[config.mk]
export PLATFORM = asap7
export DESIGN_NAME = column_event_requester
export DESIGN_NICKNAME = d
export VERILOG_FILES = /design/src/rtl/lib_arbiter_pkg.sv /design/src/rtl/sat_counter.sv /design/src/rtl/column_event_requester.sv
export SDC_FILE = /design/constraint.sdc
export NUM_CORES = 1
export LEC_CHECK = 0
export ABC_AREA = 1
export BUFFER_PORTS_ARGS = -buffer_cell BUFx3_ASAP7_75t_R
export CORE_AREA = 1 1 6.5 6.7
export CORNER = TC
export DETAILED_ROUTE_END_ITERATION = 8
export DIE_AREA = 0 0 7.5 7.7
export GPL_ROUTABILITY_DRIVEN = 0
export GPL_TIMING_DRIVEN = 0
export PLACE_DENSITY_LB_ADDON = 0.1
export SYNTH_ARGS = -nofsm -noshare
export SYNTH_HDL_FRONTEND = slang
export SYNTH_SLANG_ARGS = --single-unit
[constraint.sdc]
# times in ps, capacitances in fF
create_clock -name clk_i -period 280 [get_ports clk_i]
set_clock_uncertainty 5 [all_clocks]
set_input_delay 14 -clock clk_i [delete_from_list [all_inputs] [get_ports clk_i]]
set_output_delay 14 -clock clk_i [all_outputs]
set_load 2 [all_outputs]
[src/rtl/lib_arbiter_pkg.sv]
// Shared types for the column arbitration blocks: requester FSM states and default widths.
package lib_arbiter_pkg;
  typedef enum logic [1:0] {REQ_IDLE, REQ_BURST, REQ_GAP} req_state_e;
  localparam int DROP_W_DEF = 8;
endpackage

[src/rtl/sat_counter.sv]
// Saturating up-counter: increments by one per asserted cycle and holds at all-ones.
module sat_counter #(
  parameter int W = 8
) (
  input  logic         clk_i,
  input  logic         reset_i,
  input  logic         inc_i,
  output logic [W-1:0] cnt_o
);
  localparam logic [W-1:0] ONE = {{(W-1){1'b0}}, 1'b1};

  always_ff @(posedge clk_i or posedge reset_i) begin
    if (reset_i)                   cnt_o <= '0;
    else if (inc_i && cnt_o != '1) cnt_o <= cnt_o + ONE;
  end
endmodule

[src/rtl/column_event_requester.sv]
// Requester side of the column arbitration handshake: latches column events into a burst,
// retires bits on grant, and parks late events in a shadow register until group release.
module column_event_requester
  import lib_arbiter_pkg::*;
#(
  parameter int Lvl_COLS = 2,
  parameter int DROP_W   = DROP_W_DEF
) (
  input  logic                clk_i,
  input  logic                reset_i,
  input  logic                enable_i,
  input  logic [Lvl_COLS-1:0] event_i,
  input  logic [Lvl_COLS-1:0] gnt_i,
  input  logic                grp_release_i,
  output logic [Lvl_COLS-1:0] req_o,
  output logic                busy_o,
  output logic [DROP_W-1:0]   drop_cnt_o,
  output logic                err_o
);
  localparam logic [Lvl_COLS-1:0] ONE = {{(Lvl_COLS-1){1'b0}}, 1'b1};

  req_state_e          state;
  logic [Lvl_COLS-1:0] pend_ff;
  logic [Lvl_COLS-1:0] shadow_ff;
  logic [Lvl_COLS-1:0] gnt_eff;
  logic [Lvl_COLS-1:0] pend_next;
  logic                gnt_multi;
  logic                gnt_orphan;
  logic                drop_inc;

  function automatic logic multi_hot(input logic [Lvl_COLS-1:0] v);
    return |(v & (v - ONE));
  endfunction

  // A multi-hot grant is treated as garbage and retires nothing.
  assign gnt_multi  = multi_hot(gnt_i);
  assign gnt_orphan = (state == REQ_BURST) && |(gnt_i & ~pend_ff);
  assign gnt_eff    = gnt_multi ? '0 : (gnt_i & pend_ff);
  assign pend_next  = pend_ff & ~gnt_eff;
  assign drop_inc   = enable_i && |(event_i & shadow_ff);

  assign req_o  = (state == REQ_BURST) ? pend_ff : '0;
  assign busy_o = (state != REQ_IDLE);

  always_ff @(posedge clk_i or posedge reset_i) begin
    if (reset_i) begin
      state     <= REQ_IDLE;
      pend_ff   <= '0;
      shadow_ff <= '0;
      err_o     <= 1'b0;
    end else begin
      if (gnt_multi || gnt_orphan) err_o <= 1'b1;
      if (!enable_i) begin
        state     <= REQ_IDLE;
        pend_ff   <= '0;
        shadow_ff <= '0;
      end else begin
        unique case (state)
          REQ_IDLE: begin
            if (|(event_i | shadow_ff)) begin
              pend_ff   <= event_i | shadow_ff;
              shadow_ff <= '0;
              state     <= REQ_BURST;
            end
          end
          REQ_BURST: begin
            pend_ff   <= pend_next;
            shadow_ff <= shadow_ff | event_i;
            // Bits the arbiter mask skipped stay pending for the next pass.
            if (grp_release_i && pend_next == '0) state <= REQ_GAP;
          end
          REQ_GAP: begin
            shadow_ff <= shadow_ff | event_i;
            state     <= REQ_IDLE;
          end
          default: state <= REQ_IDLE;
        endcase
      end
    end
  end

  sat_counter #(.W(DROP_W)) u_drop_cnt (
    .clk_i  (clk_i),
    .reset_i(reset_i),
    .inc_i  (drop_inc),
    .cnt_o  (drop_cnt_o)
  );
endmodule

Word level (Yosys, flattened, before mapping)
Cells that the tools add are included.
{ "totals": {"input_bits": 8, "regBits": 15} }
{ "op_classes": {"mux": 12, "reduce_logical": 16, "eq_ne": 7, "bitwise": 8, "n_addsub": 2} }
{ "ops": {"columns": ["op", "count"], "rows": [
  ["$mux W2", 9],
  ["$pmux W2 S2", 3],
  ["$and A2 B2 Y2", 5],
  ["$reduce_or A2 Y1", 5],
  ["$add A8 B1 Y8 const B", 1],
  ["$ne A8 B8 Y1 const B", 1],
  ["$ne A3 B2 Y1 const B", 2],
  ["$reduce_and A2 Y1", 3],
  ["$logic_and A1 B1 Y1", 4],
  ["$logic_not A2 Y1", 2],
  ["$not A2 Y2", 2],
  ["$ne A3 B1 Y1 const B", 1],
  ["$ne A3 B3 Y1 const B", 1],
  ["$eq A2 B1 Y1 const B", 1],
  ["$eq A2 B2 Y1 const B", 1],
  ["$or A2 B2 Y2", 1],
  ["$reduce_bool A2 Y1", 1],
  ["$sub A2 B1 Y2 const B", 1],
  ["$logic_or A1 B1 Y1", 1]
]} }

Longest topological paths before layout
Gate-level depths: netlist (run 1).
{ "logic_depth": {"word_depth": 11, "mapped_depth": 7, "depth_no_buf": 7} }

Cells and area by module
Synthesis (run 1) repeated with hierarchy kept, for this count alone.
{ "hier_totals": {"cells_unflattened": 121, "area_unflattened_um2": 15.994} }
{ "modules_own_cells": {"columns": ["module", "seq_area_each_um2", "area_each_um2", "cells_each", "n_inst"], "rows": [
  ["column_event_requester", 2.654, 8.004, 64, 1],
  ["sat_counter", 3.033, 7.990, 57, 1]
]} }

Worst setup path after synthesis (run 1)
Ideal clock, no wire load.
{ "synth_path": {"path_type": "register -> register", "from": "register u_drop_cnt.cnt_o[0]", "to": "register u_drop_cnt.cnt_o[2]", "t_required_ps": 251.6, "setup_ps": 23.4, "path_stages_with_launch": 7, "path_buffers": 0, "path_slack_ps": 61.5, "t_arrival_ps": 190.1, "cell_sequence": "DFFASRHQNx1 > NOR2x2 > NAND2x2 > NOR2x2 > INVx1 > AOI21x1 > NOR2x1"} }
{ "synth_via": {"elab_chain_cells": 2} }
{ "synth_lines": {"columns": ["element", "line_no", "source"], "rows": [
  ["start: declaration", "sat_counter.sv:8", "output logic [W-1:0] cnt_o"],
  ["start signal: assignment", "sat_counter.sv:14", "else if (inc_i && cnt_o != '1) cnt_o <= cnt_o + ONE;"],
  ["branches (longest 2 deep; another with $add A8 B1 Y8)", null, null]
]} }
Several ways; the timed one is not identified.
A chain may end at the register's enable or synchronous reset.

Final worst setup path (run 1)
Same ends and word-level chain as after synthesis.

==> results.rst, run 1 <==
.. list-table::
   :header-rows: 1

   * - Metric
     - Value
   * - Final Max Slew Viols
     - 0
   * - Most common library cell in the layout ignoring fill and taps
     - INVx1_ASAP7_75t_R
   * - Input/output buffers
     - 19
   * - Remaining DRCs
     - 0
   * - Floorplan Core Area
     - 29.5 µm²
   * - Cts-stage hold buffer count
     - 2
   * - Cell taking the most area after synthesis
     - DFFASRHQNx1_ASAP7_75t_R
   * - Top library cells by usage in the layout, fill and taps aside
     - 23 x INVx1_ASAP7_75t_R, 19 x NOR2x1_ASAP7_75t_R, 19 x BUFx3_ASAP7_75t_R
   * - Share of post-route cells with drive strength above 1
     - 24.7%
   * - Wire length of the first global-routing pass
     - 471 µm
   * - Outcome
     - completed
   * - TritonCTS clock tree
     - built
   * - Number of standard cells after synthesis
     - 126
   * - Final setup violating endpoints
     - 0
   * - Average routed wire per standard cell
     - 1.24 µm
   * - Total Die Area
     - 57.8 µm²
   * - Syn_area_per_cell
     - 0.126 µm²
   * - DP Wirelength
     - 207 µm
   * - Synthesized cell area
     - 15.9 µm²
   * - GR Overflow Total
     - 0
   * - Quantity of gates resized following cts
     - 0
   * - Diode count
     - 0
   * - Post-layout net count
     - 175
   * - Top achievable clock speed
     - 4340 MHz
   * - Clock insertion delay at the later pin of the skew report
     - 43 ps
   * - Leakage dissipation
     - 0.0136 µW
   * - Number of max-cap violations
     - 0
   * - Slew at the pin closest to its max-slew limit
     - 126 ps
   * - Design Area, Final
     - 19.8 µm²
   * - Overall global routing resource usage
     - 6.24%
   * - Unrepaired setup endpoints after global routing
     - false
   * - Worst-case clock buffer depth
     - 2
   * - DRC violation total after the first TritonRoute iteration
     - 5
   * - Post-synthesis cell type count
     - 20
   * - Total power divided by cell area
     - 13000 nW/µm²
   * - Number of global-route vias before repair
     - 1107
   * - Fillcell total
     - 166
   * - Time the worst path needs with I/O delays and setup
     - 230 ps
   * - Setup Total Neg Slack
     - 0 ps
   * - Flops & latches, synth
     - 15
   * - Number of warnings issued by yosys
     - 1
   * - Number of vias per cell
     - 5.32
   * - Die Ht
     - 7.70 µm
   * - Setup Buffers After CTS
     - 0
   * - Hold WC Path Type
     - in -> reg
   * - Pin count of the biggest net entering global routing
     - 16
   * - Critical Setup Path Class
     - reg -> reg
   * - First-pass DRT Iterations
     - 2
   * - Worst reg2reg setup slack
     - 50 ps
   * - Worst slew margin
     - 60.5%
   * - Initial cell density of the core
     - 53.9%
   * - Required time at the worst-slack endpoint
     - 303 ps
   * - CTS Sinks
     - 15
   * - Antenna viol nets, final
     - 0
   * - Largest voltage drop on the vdd net
     - 7.50 mV
   * - Biggest fanout along the worst timing path
     - 6
   * - Horiz. Die Dim
     - 7.50 µm
   * - Element type at the critical path start
     - flip-flop
   * - Routed vias
     - 1096
   * - Critical Path End Type
     - flip-flop
   * - Placed cell area
     - 19.3 µm²
   * - Cell at the root of the clock tree
     - BUFx2_ASAP7_75t_R
   * - Arrival time reported for the critical path endpoint
     - 254 ps
   * - Syn-to-layout area delta
     - 24.9%
   * - Post-synth top area share
     - 35.8%
   * - Top area cells in the synthesized netlist
     - DFFASRHQNx1_ASAP7_75t_R 36%, NOR2x1_ASAP7_75t_R 10%, OAI21x1_ASAP7_75t_R 10%, AOI21x1_ASAP7_75t_R 8.8%, NAND2x1_ASAP7_75t_R 8.8%
   * - Sequential-to-total area share from yosys stat
     - 35.8%
   * - Final worst path period share
     - 82.3%
   * - CTS H-tree depth
     - 1
   * - Ports placed on the boundary
     - 20
   * - CTS clock-pin slew for the worst setup and hold paths
     - 27 ps
   * - Number of buffers created by CTS
     - 3
   * - Final Hold Fails
     - 0
   * - Std-Cell Rows
     - 20
   * - Wire length after detailed routing
     - 256 µm
## flip-flops by register name, summed over array words and instances (netlist names)
signal            flops
u_drop_cnt.cnt_o      8
pend_ff               2
state                 2
shadow_ff             2
err_o                 1
## Yosys cell counts
cell and number:
AO22x1_ASAP7_75t_R 1, AOI21x1_ASAP7_75t_R 12, DFFASRHQNx1_ASAP7_75t_R 15, AND3x1_ASAP7_75t_R 2, TIEHIx1_ASAP7_75t_R 1, AND2x2_ASAP7_75t_R 3, INVx1_ASAP7_75t_R 23, INVx2_ASAP7_75t_R 3
NOR2x2_ASAP7_75t_R 3, NOR2x1_ASAP7_75t_R 19, NAND3x1_ASAP7_75t_R 1, NAND2x2_ASAP7_75t_R 2, XOR2x2_ASAP7_75t_R 3, OR3x1_ASAP7_75t_R 2, INVx3_ASAP7_75t_R 1, AO21x1_ASAP7_75t_R 2
XOR2x1_ASAP7_75t_R 1, NAND2x1_ASAP7_75t_R 16, OAI21x1_ASAP7_75t_R 14, NOR3x1_ASAP7_75t_R 2
## per-layer routing
layer	wire, µm	part of all wire [%]	track usage (%)	up-vias
M1	-	-	-	449
M2	100	39	12.9	588
M3	130	51	13.0	42
M4	14	5.5	1.55	17
M5	12	4.7	2.96	0
M6	0	0	0	0
M7	0	0	0	-
## worst paths after layout
check	start	endpoint	cells past startpoint
max	u_drop_cnt.cnt_o[0]	u_drop_cnt.cnt_o[2]	6
min	gnt_i[0]	err_o	3
max reg2reg	u_drop_cnt.cnt_o[0]	u_drop_cnt.cnt_o[2]	6
min reg2reg	u_drop_cnt.cnt_o[7]	u_drop_cnt.cnt_o[7]	1
max in group asynchronous	reset_i	u_drop_cnt.cnt_o[1]	3
min in group asynchronous	reset_i	u_drop_cnt.cnt_o[7]	3
## where the power goes
part	switching, µW	internal (µW)	total [µW]
logic	80.0	55.2	135
clock network	20.2	14.5	34.7
registers	15.4	73.0	88.4
## metrics by stage
| step | total power (µW) | cells | util, % | hold slack, ps | setup slack (ps) |
|---|---|---|---|---|---|
| 6_report | 258 | 206 | 67.3 | 1.77 | 49.6 |
| 5_1_grt | 270 | 206 | 67.3 | 1.32 | 39.2 |
| 4_1_cts | 260 | 205 | 67.0 | 0.131 | 50.5 |
| 3_5_place_dp | 225 | 199 | 65.5 | 36.5 | 49.4 |
| 3_3_place_gp | 223 | 199 | 65.5 | 36.0 | 51.8 |
| 2_1_floorplan | 192 | 140 | - | 11.3 | 61.5 |
## critical path: stages (launching register included)
cell and delay (ps):
DFFASRHQNx1_ASAP7_75t_R 76, NOR2x2_ASAP7_75t_R 30, NAND2x2_ASAP7_75t_R 26, NOR2x2_ASAP7_75t_R 27, INVx1_ASAP7_75t_R 23, AOI21x1_ASAP7_75t_R 13
NOR2x1_ASAP7_75t_R 13
## area by class of cell
cell class,count,area (µm²),area share [%]
Multi-Input combinational cell,83,8.88,44.8
Sequential cell,15,5.69,28.7
Timing Repair Buffer,22,1.88,9.49
Inverter,27,1.25,6.33
Tap cell,40,1.17,5.89
Tie cell,15,0.656,3.31
Clock buffer,4,0.292,1.47
## logic make-up after synthesis
group / Yosys count / share of synthesized area (%)
AOI/OAI and AO/OA: 29 / 21.0
xor gates and xnor gates: 4 / 4.14
buffers and inverters: 27 / 7.90
DFF: 15 / 35.8
other: 1 / 0.276
and+or+nand+nor: 50 / 30.8
Power figures use the tool's default switching activity.
==> run 2: changes to the inputs <==
ABC_AREA = 0   (was 1)
CORE_AREA = 1 1 6.4 6.6   (was 1 1 6.5 6.7)
DIE_AREA = 0 0 7.4 7.6   (was 0 0 7.5 7.7)
clock period = 190 ps   (was 280 ps; I/O delays follow)
==> run 2 against run 1 <==
Effect of this change: the run now ends with negative setup slack unresolved; global-route usage hardly changed; maximum frequency is 5.1% higher; worst setup slack worse by 79 ps; critical path type unchanged; critical endpoint is now u_drop_cnt.cnt_o[4].
==> results.rst, run 2 <==
.. list-table::
   :header-rows: 1

   * - Metric
     - Value
   * - Total Die Area
     - 56.2 µm² (was 57.8 µm²)
   * - Remaining DRCs
     - 0 (unchanged)
   * - Final Max Slew Viols
     - 0 (unchanged)
   * - Leakage dissipation
     - 0.0207 µW (was 0.0136 µW)
   * - Cell taking the most area after synthesis
     - DFFASRHQNx1_ASAP7_75t_R (unchanged)
   * - Post-layout net count
     - 174 (was 175)
   * - Post-synthesis cell type count
     - 28 (was 20)
   * - Number of standard cells after synthesis
     - 98 (was 126)
   * - Master of the slowest instance on the critical path
     - DFFASRHQNx1_ASAP7_75t_R (unchanged)
   * - DRC violation total after the first TritonRoute iteration
     - 13 (was 5)
   * - Share of synthesized flip-flops with an asynchronous set or reset
     - 100% (unchanged)
   * - Cell type group with the largest total delay on the critical path
     - simple AND/OR/NAND/NOR gates (unchanged)
   * - Die Ht
     - 7.60 µm (was 7.70 µm)
   * - Most used standard cells in the synthesized netlist
     - 21 x INVx1_ASAP7_75t_R, 15 x DFFASRHQNx1_ASAP7_75t_R, 5 x OA211x2_ASAP7_75t_R, 5 x OA21x2_ASAP7_75t_R (was 23 x INVx1_ASAP7_75t_R, 19 x NOR2x1_ASAP7_75t_R, 16 x NAND2x1_ASAP7_75t_R)
   * - Top area cells in the synthesized netlist
     - DFFASRHQNx1_ASAP7_75t_R 43%, INVx1_ASAP7_75t_R 6.9%, XNOR2x1_ASAP7_75t_R 5.3%, OA211x2_ASAP7_75t_R 4.4%, OA21x2_ASAP7_75t_R 3.8% (was DFFASRHQNx1_ASAP7_75t_R 36%, NOR2x1_ASAP7_75t_R 10%, OAI21x1_ASAP7_75t_R 10%, AOI21x1_ASAP7_75t_R 8.8%, NAND2x1_ASAP7_75t_R 8.8%)
   * - Final worst path period share
     - 115% (was 82.3%)
   * - Input/output buffers
     - 19 (unchanged)
   * - CTS H-tree depth
     - 1 (unchanged)
   * - Violations in the final reports
     - negative setup slack
   * - Post-synth top flop
     - DFFASRHQNx1_ASAP7_75t_R (unchanged)
   * - Routed vias
     - 1139 (was 1096)
   * - CTS Sinks
     - 15 (unchanged)
   * - Register with the most flip-flops
     - u_drop_cnt.cnt_o (unchanged)
   * - Number of warnings issued by yosys
     - 1 (unchanged)
   * - Syn-to-layout area delta
     - 51.7% (was 24.9%)
   * - Final Hold Fails
     - 0 (unchanged)
   * - Horiz. Die Dim
     - 7.40 µm (was 7.50 µm)
   * - Final setup slack of the worst path
     - -29.3 ps (was 49.6 ps)
   * - Placed cell area
     - 16.8 µm² (was 19.3 µm²)
   * - Required time at the worst-slack endpoint
     - 211 ps (was 303 ps)
   * - Worst-case clock buffer depth
     - 2 (unchanged)
   * - Worst-path cell chain
     - OR3x2 > OR4x1 > AND3x2 > AOI22x1 (was NOR2x2 > NAND2x2 > NOR2x2 > INVx1 > AOI21x1 > NOR2x1)
   * - Hold WC Path Type
     - in -> reg (unchanged)
   * - Critical Setup Path Class
     - reg -> reg (unchanged)
   * - Outcome
     - finished with violations (was completed)
   * - Average routed wire per standard cell
     - 1.36 µm (was 1.24 µm)
   * - Syn_area_per_cell
     - 0.136 µm² (was 0.126 µm²)
   * - Biggest fanout along the worst timing path
     - 4 (was 6)
   * - First-pass DRT Iterations
     - 3 (was 2)
   * - Element type at the critical path start
     - flip-flop (unchanged)
   * - Post-synth top area share
     - 42.7% (was 35.8%)
   * - Std-Cell Rows
     - 20 (unchanged)
   * - DRT M2 WL
     - 98 µm (was 100 µm)
   * - Design Area, Final
     - 20.2 µm² (was 19.8 µm²)
   * - GR Overflow Total
     - 0 (unchanged)
   * - Total power divided by cell area
     - 9760 nW/µm² (was 13000 nW/µm²)
   * - Number of buffers created by CTS
     - 3 (unchanged)
   * - Placed instance count
     - 171 (was 199)
   * - Time the worst path needs with I/O delays and setup
     - 219 ps (was 230 ps)
   * - Flops & latches, synth
     - 15 (unchanged)
   * - Number of max-cap violations
     - 0 (unchanged)
   * - Buffers plus inverters on the worst setup path
     - 0 (was 1)
   * - Antenna viol nets, final
     - 0 (unchanged)
   * - Post-route non-filler standard cell count
     - 205 (was 206)
   * - Critical Path End Type
     - flip-flop (unchanged)
   * - Final setup violating endpoints
     - 15 (was 0)
   * - Sequential-to-total area share from yosys stat
     - 42.7% (was 35.8%)
   * - Most common library cell in the layout ignoring fill and taps
     - BUFx3_ASAP7_75t_R (was INVx1_ASAP7_75t_R)
   * - Share of post-route cells with drive strength above 1
     - 53.3% (was 24.7%)
   * - M4 Wirelength
     - 22 µm (was 14 µm)
   * - Slew at the pin closest to its max-slew limit
     - 128 ps (was 126 ps)
   * - Clock insertion delay at the later pin of the skew report
     - 43 ps (about the same)
   * - Total power
     - 197 µW (was 258 µW)
   * - Top library cells by usage in the layout, fill and taps aside
     - 41 x BUFx3_ASAP7_75t_R, 15 x INVx1_ASAP7_75t_R, 15 x DFFASRHQNx1_ASAP7_75t_R, 15 x TIEHIx1_ASAP7_75t_R, 9 x BUFx2_ASAP7_75t_R (was 23 x INVx1_ASAP7_75t_R, 19 x NOR2x1_ASAP7_75t_R, 19 x BUFx3_ASAP7_75t_R)
   * - Overall global routing resource usage
     - 6.27% (was 6.24%)
   * - DP Wirelength
     - 190 µm (was 207 µm)
   * - Worst slew margin
     - 60.1% (was 60.5%)
   * - Pin count of the biggest net entering global routing
     - 16 (unchanged)
   * - Floorplan Core Area
     - 28.9 µm² (was 29.5 µm²)
   * - Diode count
     - 0 (unchanged)
   * - Ports placed on the boundary
     - 20 (unchanged)
   * - Wire length after detailed routing
     - 278 µm (was 256 µm)
   * - Number of vias per cell
     - 5.56 (was 5.32)
   * - Cell at the root of the clock tree
     - BUFx2_ASAP7_75t_R (unchanged)
   * - Wire length of the first global-routing pass
     - 450 µm (was 471 µm)
   * - M3 wire len
     - 147 µm (was 130 µm)
   * - CTS clock-pin slew for the worst setup and hold paths
     - 27 ps (about the same)
   * - Initial cell density of the core
     - 46.1% (was 53.9%)
   * - Slowest Stage Delay on Critical Path
     - 67 ps (was 76 ps)
   * - Top achievable clock speed
     - 4560 MHz (was 4340 MHz)
   * - Number of global-route vias before repair
     - 1123 (was 1107)
   * - TritonCTS clock tree
     - built (unchanged)
   * - Synthesized cell area
     - 13.3 µm² (was 15.9 µm²)
   * - Uppermost layer routed
     - M5 (unchanged)
   * - Arrival time reported for the critical path endpoint
     - 240 ps (was 254 ps)
   * - Most frequent cell after synthesis
     - INVx1_ASAP7_75t_R (unchanged)
   * - Unrepaired setup endpoints after global routing
     - true (was false)
   * - Number of flip-flops under the largest register name
     - 8 (unchanged)
   * - Largest voltage drop on the vdd net
     - 5.26 mV (was 7.50 mV)
[run 2: cell count changes after synthesis, moves of 4 or more]
cell,before,now
NOR2x1_ASAP7_75t_R,19,2
NAND2x1_ASAP7_75t_R,16,2
OAI21x1_ASAP7_75t_R,14,3
AOI21x1_ASAP7_75t_R,12,2
OA211x2_ASAP7_75t_R,0,5
OA21x2_ASAP7_75t_R,0,5
AND4x1_ASAP7_75t_R,0,4
XNOR2x1_ASAP7_75t_R,0,4
[run 2: metrics by stage]
stage / util, % / hold WS, ps / setup TNS [ps] / setup WS, ps
final: 69.9 / 2.18 / -237 / -29.3
after global routing: 69.9 / 2.12 / -320 / -36.5
after CTS: 66.6 / 1.53 / -216 / -27.7
after detailed placement: 58.1 / 37.1 / -336 / -55.4
after global placement: 58.1 / 36.1 / -319 / -53.2
after floorplan: - / 14.0 / -244 / -42.6
[run 2: layer usage]
metal	GRT usage, %	vias to the layer above
M4	2.02	13
M6	0	0
M7	0	-
M2	13.1	618
M5	2.84	0
M3	12.8	58
M1	-	450
[run 2: logic make-up (layout without fill, tap and decap cells)]
| kind of cell | Yosys count | after routing | share of synthesized area (%) |
|---|---|---|---|
| buf+inv | 24 | 77 | 8.54 |
| other cells | 1 | 15 | 0.329 |
| flops | 15 | 15 | 42.7 |
| compound gates | 25 | 25 | 21.9 |
| xor+xnor | 4 | 4 | 5.26 |
| simple gates | 29 | 29 | 21.2 |
[run 2: path summary, 6_finish.rpt]
path,from,to,slack [ps],cells after the start
worst max-delay path,u_drop_cnt.cnt_o[1],u_drop_cnt.cnt_o[4],-29,4
worst min-delay path,event_i[0],u_drop_cnt.cnt_o[5],2,4
worst max register to register,u_drop_cnt.cnt_o[1],u_drop_cnt.cnt_o[4],-29,4
worst min register to register,u_drop_cnt.cnt_o[7],u_drop_cnt.cnt_o[7],60,1
max in group asynchronous,reset_i,pend_ff[0],151,3
min in group asynchronous,reset_i,state[1],3,3
[run 2: where the power goes]
part | internal [µW] | switching, µW | total, µW
sequential | 77.4 | 2.52 | 79.9
clock | 21.4 | 29.4 | 50.8
combinational | 35.3 | 31.0 | 66.4
[run 2: layout make-up]
class | instances | area (µm²)
buffer | 3 | 0.365
clock buffer | 4 | 0.292
fill | 168 | 8.68
inverter | 21 | 1.06
multi-input combinational | 58 | 6.50
sequential | 15 | 5.69
tap | 40 | 1.17
tie | 15 | 0.656
timing repair buffer | 49 | 4.46
[run 2: what timing repair did]
item | in CTS | in global routing
pin swaps | 5 | 5
hold buffers | 4 | 0
hold endpoints to repair | 18 | 0
setup buffers | 17 | 10
setup endpoints to repair | 13 | 17
resized for setup | 13 | 8
[run 2: worst reg2reg max path, stage delays in order, from the launching register on]
cell and delay, ps:
DFFASRHQNx1_ASAP7_75t_R 67, OR3x2_ASAP7_75t_R 40, OR4x1_ASAP7_75t_R 49, AND3x2_ASAP7_75t_R 28
AOI22x1_ASAP7_75t_R 14
==> run 3: changes to the inputs <==
CTS_CLUSTER_DIAMETER = 5   (was default)
GPL_TIMING_DRIVEN = default   (was 0)
==> run 3 against run 2 <==
Effect of this change: largest power group unchanged; total power up 2.3%; via count hardly changed; global-route usage grew 0.30 points; critical endpoint is now u_drop_cnt.cnt_o[0]; the flow still finishes with violations (negative setup slack).
==> results.rst, run 3 (synthesis results as in run 2) <==
.. list-table::
   :header-rows: 1

   * - Metric
     - Value
   * - Outcome
     - finished with violations (unchanged)
   * - Violations in the final reports
     - negative setup slack (unchanged)
   * - CTS H-tree depth
     - 1 (unchanged)
   * - Horiz. Die Dim
     - 7.40 µm (unchanged)
   * - Number of buffers created by CTS
     - 3 (unchanged)
   * - Slew at the pin closest to its max-slew limit
     - 128 ps (about the same)
   * - Pin count of the biggest net entering global routing
     - 16 (unchanged)
   * - CTS Sinks
     - 15 (unchanged)
   * - Cell at the root of the clock tree
     - BUFx2_ASAP7_75t_R (unchanged)
   * - Destination of the worst register-to-register timing path
     - u_drop_cnt.cnt_o[0] (was u_drop_cnt.cnt_o[4])
   * - Hold WC Path Type
     - in -> async (was in -> reg)
   * - Std-Cell Rows
     - 20 (unchanged)
   * - Critical Path End Type
     - flip-flop (unchanged)
   * - Final Max Slew Viols
     - 0 (unchanged)
   * - Unrepaired setup endpoints after global routing
     - true (unchanged)
   * - Total Die Area
     - 56.2 µm² (unchanged)
   * - DRC violation total after the first TritonRoute iteration
     - 20 (was 13)
   * - Average routed wire per standard cell
     - 1.34 µm (was 1.36 µm)
   * - Top achievable clock speed
     - 4650 MHz (was 4560 MHz)
   * - Floorplan Core Area
     - 28.9 µm² (unchanged)
   * - Diode count
     - 0 (unchanged)
   * - Total power divided by cell area
     - 9650 nW/µm² (was 9760 nW/µm²)
   * - Remaining DRCs
     - 0 (unchanged)
   * - Ports placed on the boundary
     - 20 (unchanged)
   * - Biggest fanout along the worst timing path
     - 4 (unchanged)
   * - Number of vias per cell
     - 5.39 (was 5.56)
   * - Required time at the worst-slack endpoint
     - 209 ps (was 211 ps)
   * - Wire length after detailed routing
     - 283 µm (was 278 µm)
   * - Number of global-route vias before repair
     - 1112 (was 1123)
   * - CTS clock-pin slew for the worst setup and hold paths
     - 27 ps (about the same)
   * - Final worst path period share
     - 113% (was 115%)
   * - Routed vias
     - 1138 (was 1139)
   * - Worst r2r path cells
     - 4 (unchanged)
   * - Leakage dissipation
     - 0.0221 µW (was 0.0207 µW)
   * - Worst reg2reg setup slack
     - -25 ps (was -29 ps)
   * - Placed cell area
     - 18.5 µm² (was 16.8 µm²)
   * - DRT M2 WL
     - 91 µm (was 98 µm)
   * - Top library cells by usage in the layout, fill and taps aside
     - 46 x BUFx3_ASAP7_75t_R, 16 x INVx1_ASAP7_75t_R, 15 x DFFASRHQNx1_ASAP7_75t_R, 15 x TIEHIx1_ASAP7_75t_R, 8 x BUFx2_ASAP7_75t_R (was 41 x BUFx3_ASAP7_75t_R, 15 x INVx1_ASAP7_75t_R, 15 x DFFASRHQNx1_ASAP7_75t_R, 15 x TIEHIx1_ASAP7_75t_R, 9 x BUFx2_ASAP7_75t_R)
   * - Share of post-route cells with drive strength above 1
     - 55.0% (was 53.3%)
   * - Post-layout net count
     - 180 (was 174)
   * - Worst slew margin
     - 59.9% (was 60.1%)
   * - Most common library cell in the layout ignoring fill and taps
     - BUFx3_ASAP7_75t_R (unchanged)
   * - Clock insertion delay at the later pin of the skew report
     - 42 ps (was 43 ps)
   * - Element type at the critical path start
     - flip-flop (unchanged)
   * - Antenna viol nets, final
     - 0 (unchanged)
   * - Worst-case clock buffer depth
     - 2 (unchanged)
   * - Design Area, Final
     - 20.9 µm² (was 20.2 µm²)
   * - Final setup violating endpoints
     - 15 (unchanged)
   * - Arrival time reported for the critical path endpoint
     - 234 ps (was 240 ps)
   * - Overall global routing resource usage
     - 6.57% (was 6.27%)
   * - Time the worst path needs with I/O delays and setup
     - 215 ps (was 219 ps)
   * - Final setup slack of the worst path
     - -25.0 ps (was -29.3 ps)
   * - GR Overflow Total
     - 0 (unchanged)
   * - Initial cell density of the core
     - 46.1% (unchanged)
   * - First-pass DRT Iterations
     - 2 (was 3)
   * - M4 Wirelength
     - 24 µm (was 22 µm)
   * - Input/output buffers
     - 19 (unchanged)
   * - Syn-to-layout area delta
     - 57.1% (was 51.7%)
   * - Final Hold Fails
     - 0 (unchanged)
   * - Critical Setup Path Class
     - reg -> reg (unchanged)
   * - Number of max-cap violations
     - 0 (unchanged)
   * - Register with the most flip-flops
     - u_drop_cnt.cnt_o (unchanged)
   * - Largest voltage drop on the vdd net
     - 4.97 mV (was 5.26 mV)
   * - TritonCTS clock tree
     - built (unchanged)
   * - RR Startpoint
     - u_drop_cnt.cnt_o[4] (was u_drop_cnt.cnt_o[1])
   * - Hold slack final
     - 4.03 ps (was 2.18 ps)
   * - Die Ht
     - 7.60 µm (unchanged)
   * - DP Wirelength
     - 219 µm (was 190 µm)
   * - Number of flip-flops under the largest register name
     - 8 (unchanged)
   * - Wire length of the first global-routing pass
     - 471 µm (was 450 µm)
   * - M3 wire len
     - 155 µm (was 147 µm)
-- run 3: changes by cell type in the layout (fill, tap and decap cells not counted), sizes merged --
| cell | before | now |
|---|---|---|
| BUF | 56 | 62 |
-- run 3: area by class of cell --
class,instances,area [µm²]
multi-input cells,58,6.62
clock buffers,4,0.292
inverters,21,1.04
well taps,40,1.17
flip-flops and latches,15,5.69
tie cells,15,0.656
repair buffers,58,5.45
fillers,155,7.96
-- run 3: metal layers --
layer	share of wire, %	global-route usage, %	vias to the layer above
M6	0	0	0
M2	32	12.8	614
M4	8.5	2.10	9
M1	-	-	459
M3	55	14.2	56
M5	3.9	2.84	0
M7	0	0	-
-- run 3: metrics by stage --
stage	instances	power [µW]	TNS, ps	util (%)	worst slack, ps
3_5_place_dp	190	139	-170	63.9	-26.3
4_1_cts	205	199	-228	70.1	-24.5
6_report	211	202	-234	72.4	-25.0
3_3_place_gp	190	139	-159	63.9	-23.4
2_1_floorplan	112	120	-244	-	-42.6
5_1_grt	211	208	-311	72.4	-30.2
-- run 3: repair_timing --
item / in CTS / in global routing
gates resized for setup: 17 / 4
endpoints found under the setup margin: 14 / 18
setup buffers: 7 / 6
cloned: 0 / 0
pin swaps: 8 / 5
hold endpoints to repair: 19 / 0
hold buffers: 4 / 0
-- run 3: worst max path at each step --
stage | from | to | slack (ps)
2_1_floorplan | u_drop_cnt.cnt_o[3] | u_drop_cnt.cnt_o[4] | -43
3_5_place_dp | u_drop_cnt.cnt_o[5] | u_drop_cnt.cnt_o[4] | -26
4_1_cts | u_drop_cnt.cnt_o[5] | u_drop_cnt.cnt_o[4] | -25
6_report | u_drop_cnt.cnt_o[4] | u_drop_cnt.cnt_o[0] | -25
3_3_place_gp | u_drop_cnt.cnt_o[5] | u_drop_cnt.cnt_o[2] | -23
5_1_grt | u_drop_cnt.cnt_o[0] | u_drop_cnt.cnt_o[4] | -30
-- run 3: critical path: stages, from the launching register on --
cell and delay [ps]:
DFFASRHQNx1_ASAP7_75t_R 65, OR3x2_ASAP7_75t_R 40, OR4x1_ASAP7_75t_R 48, AND3x2_ASAP7_75t_R 26, XNOR2x1_ASAP7_75t_R 12
-- run 3: report_power, final --
group	total, µW	switching (µW)	internal (µW)
clock	49.6	28.2	21.4
sequential	80.8	3.36	77.4
combinational	71.3	31.2	40.1
total	202	62.7	139
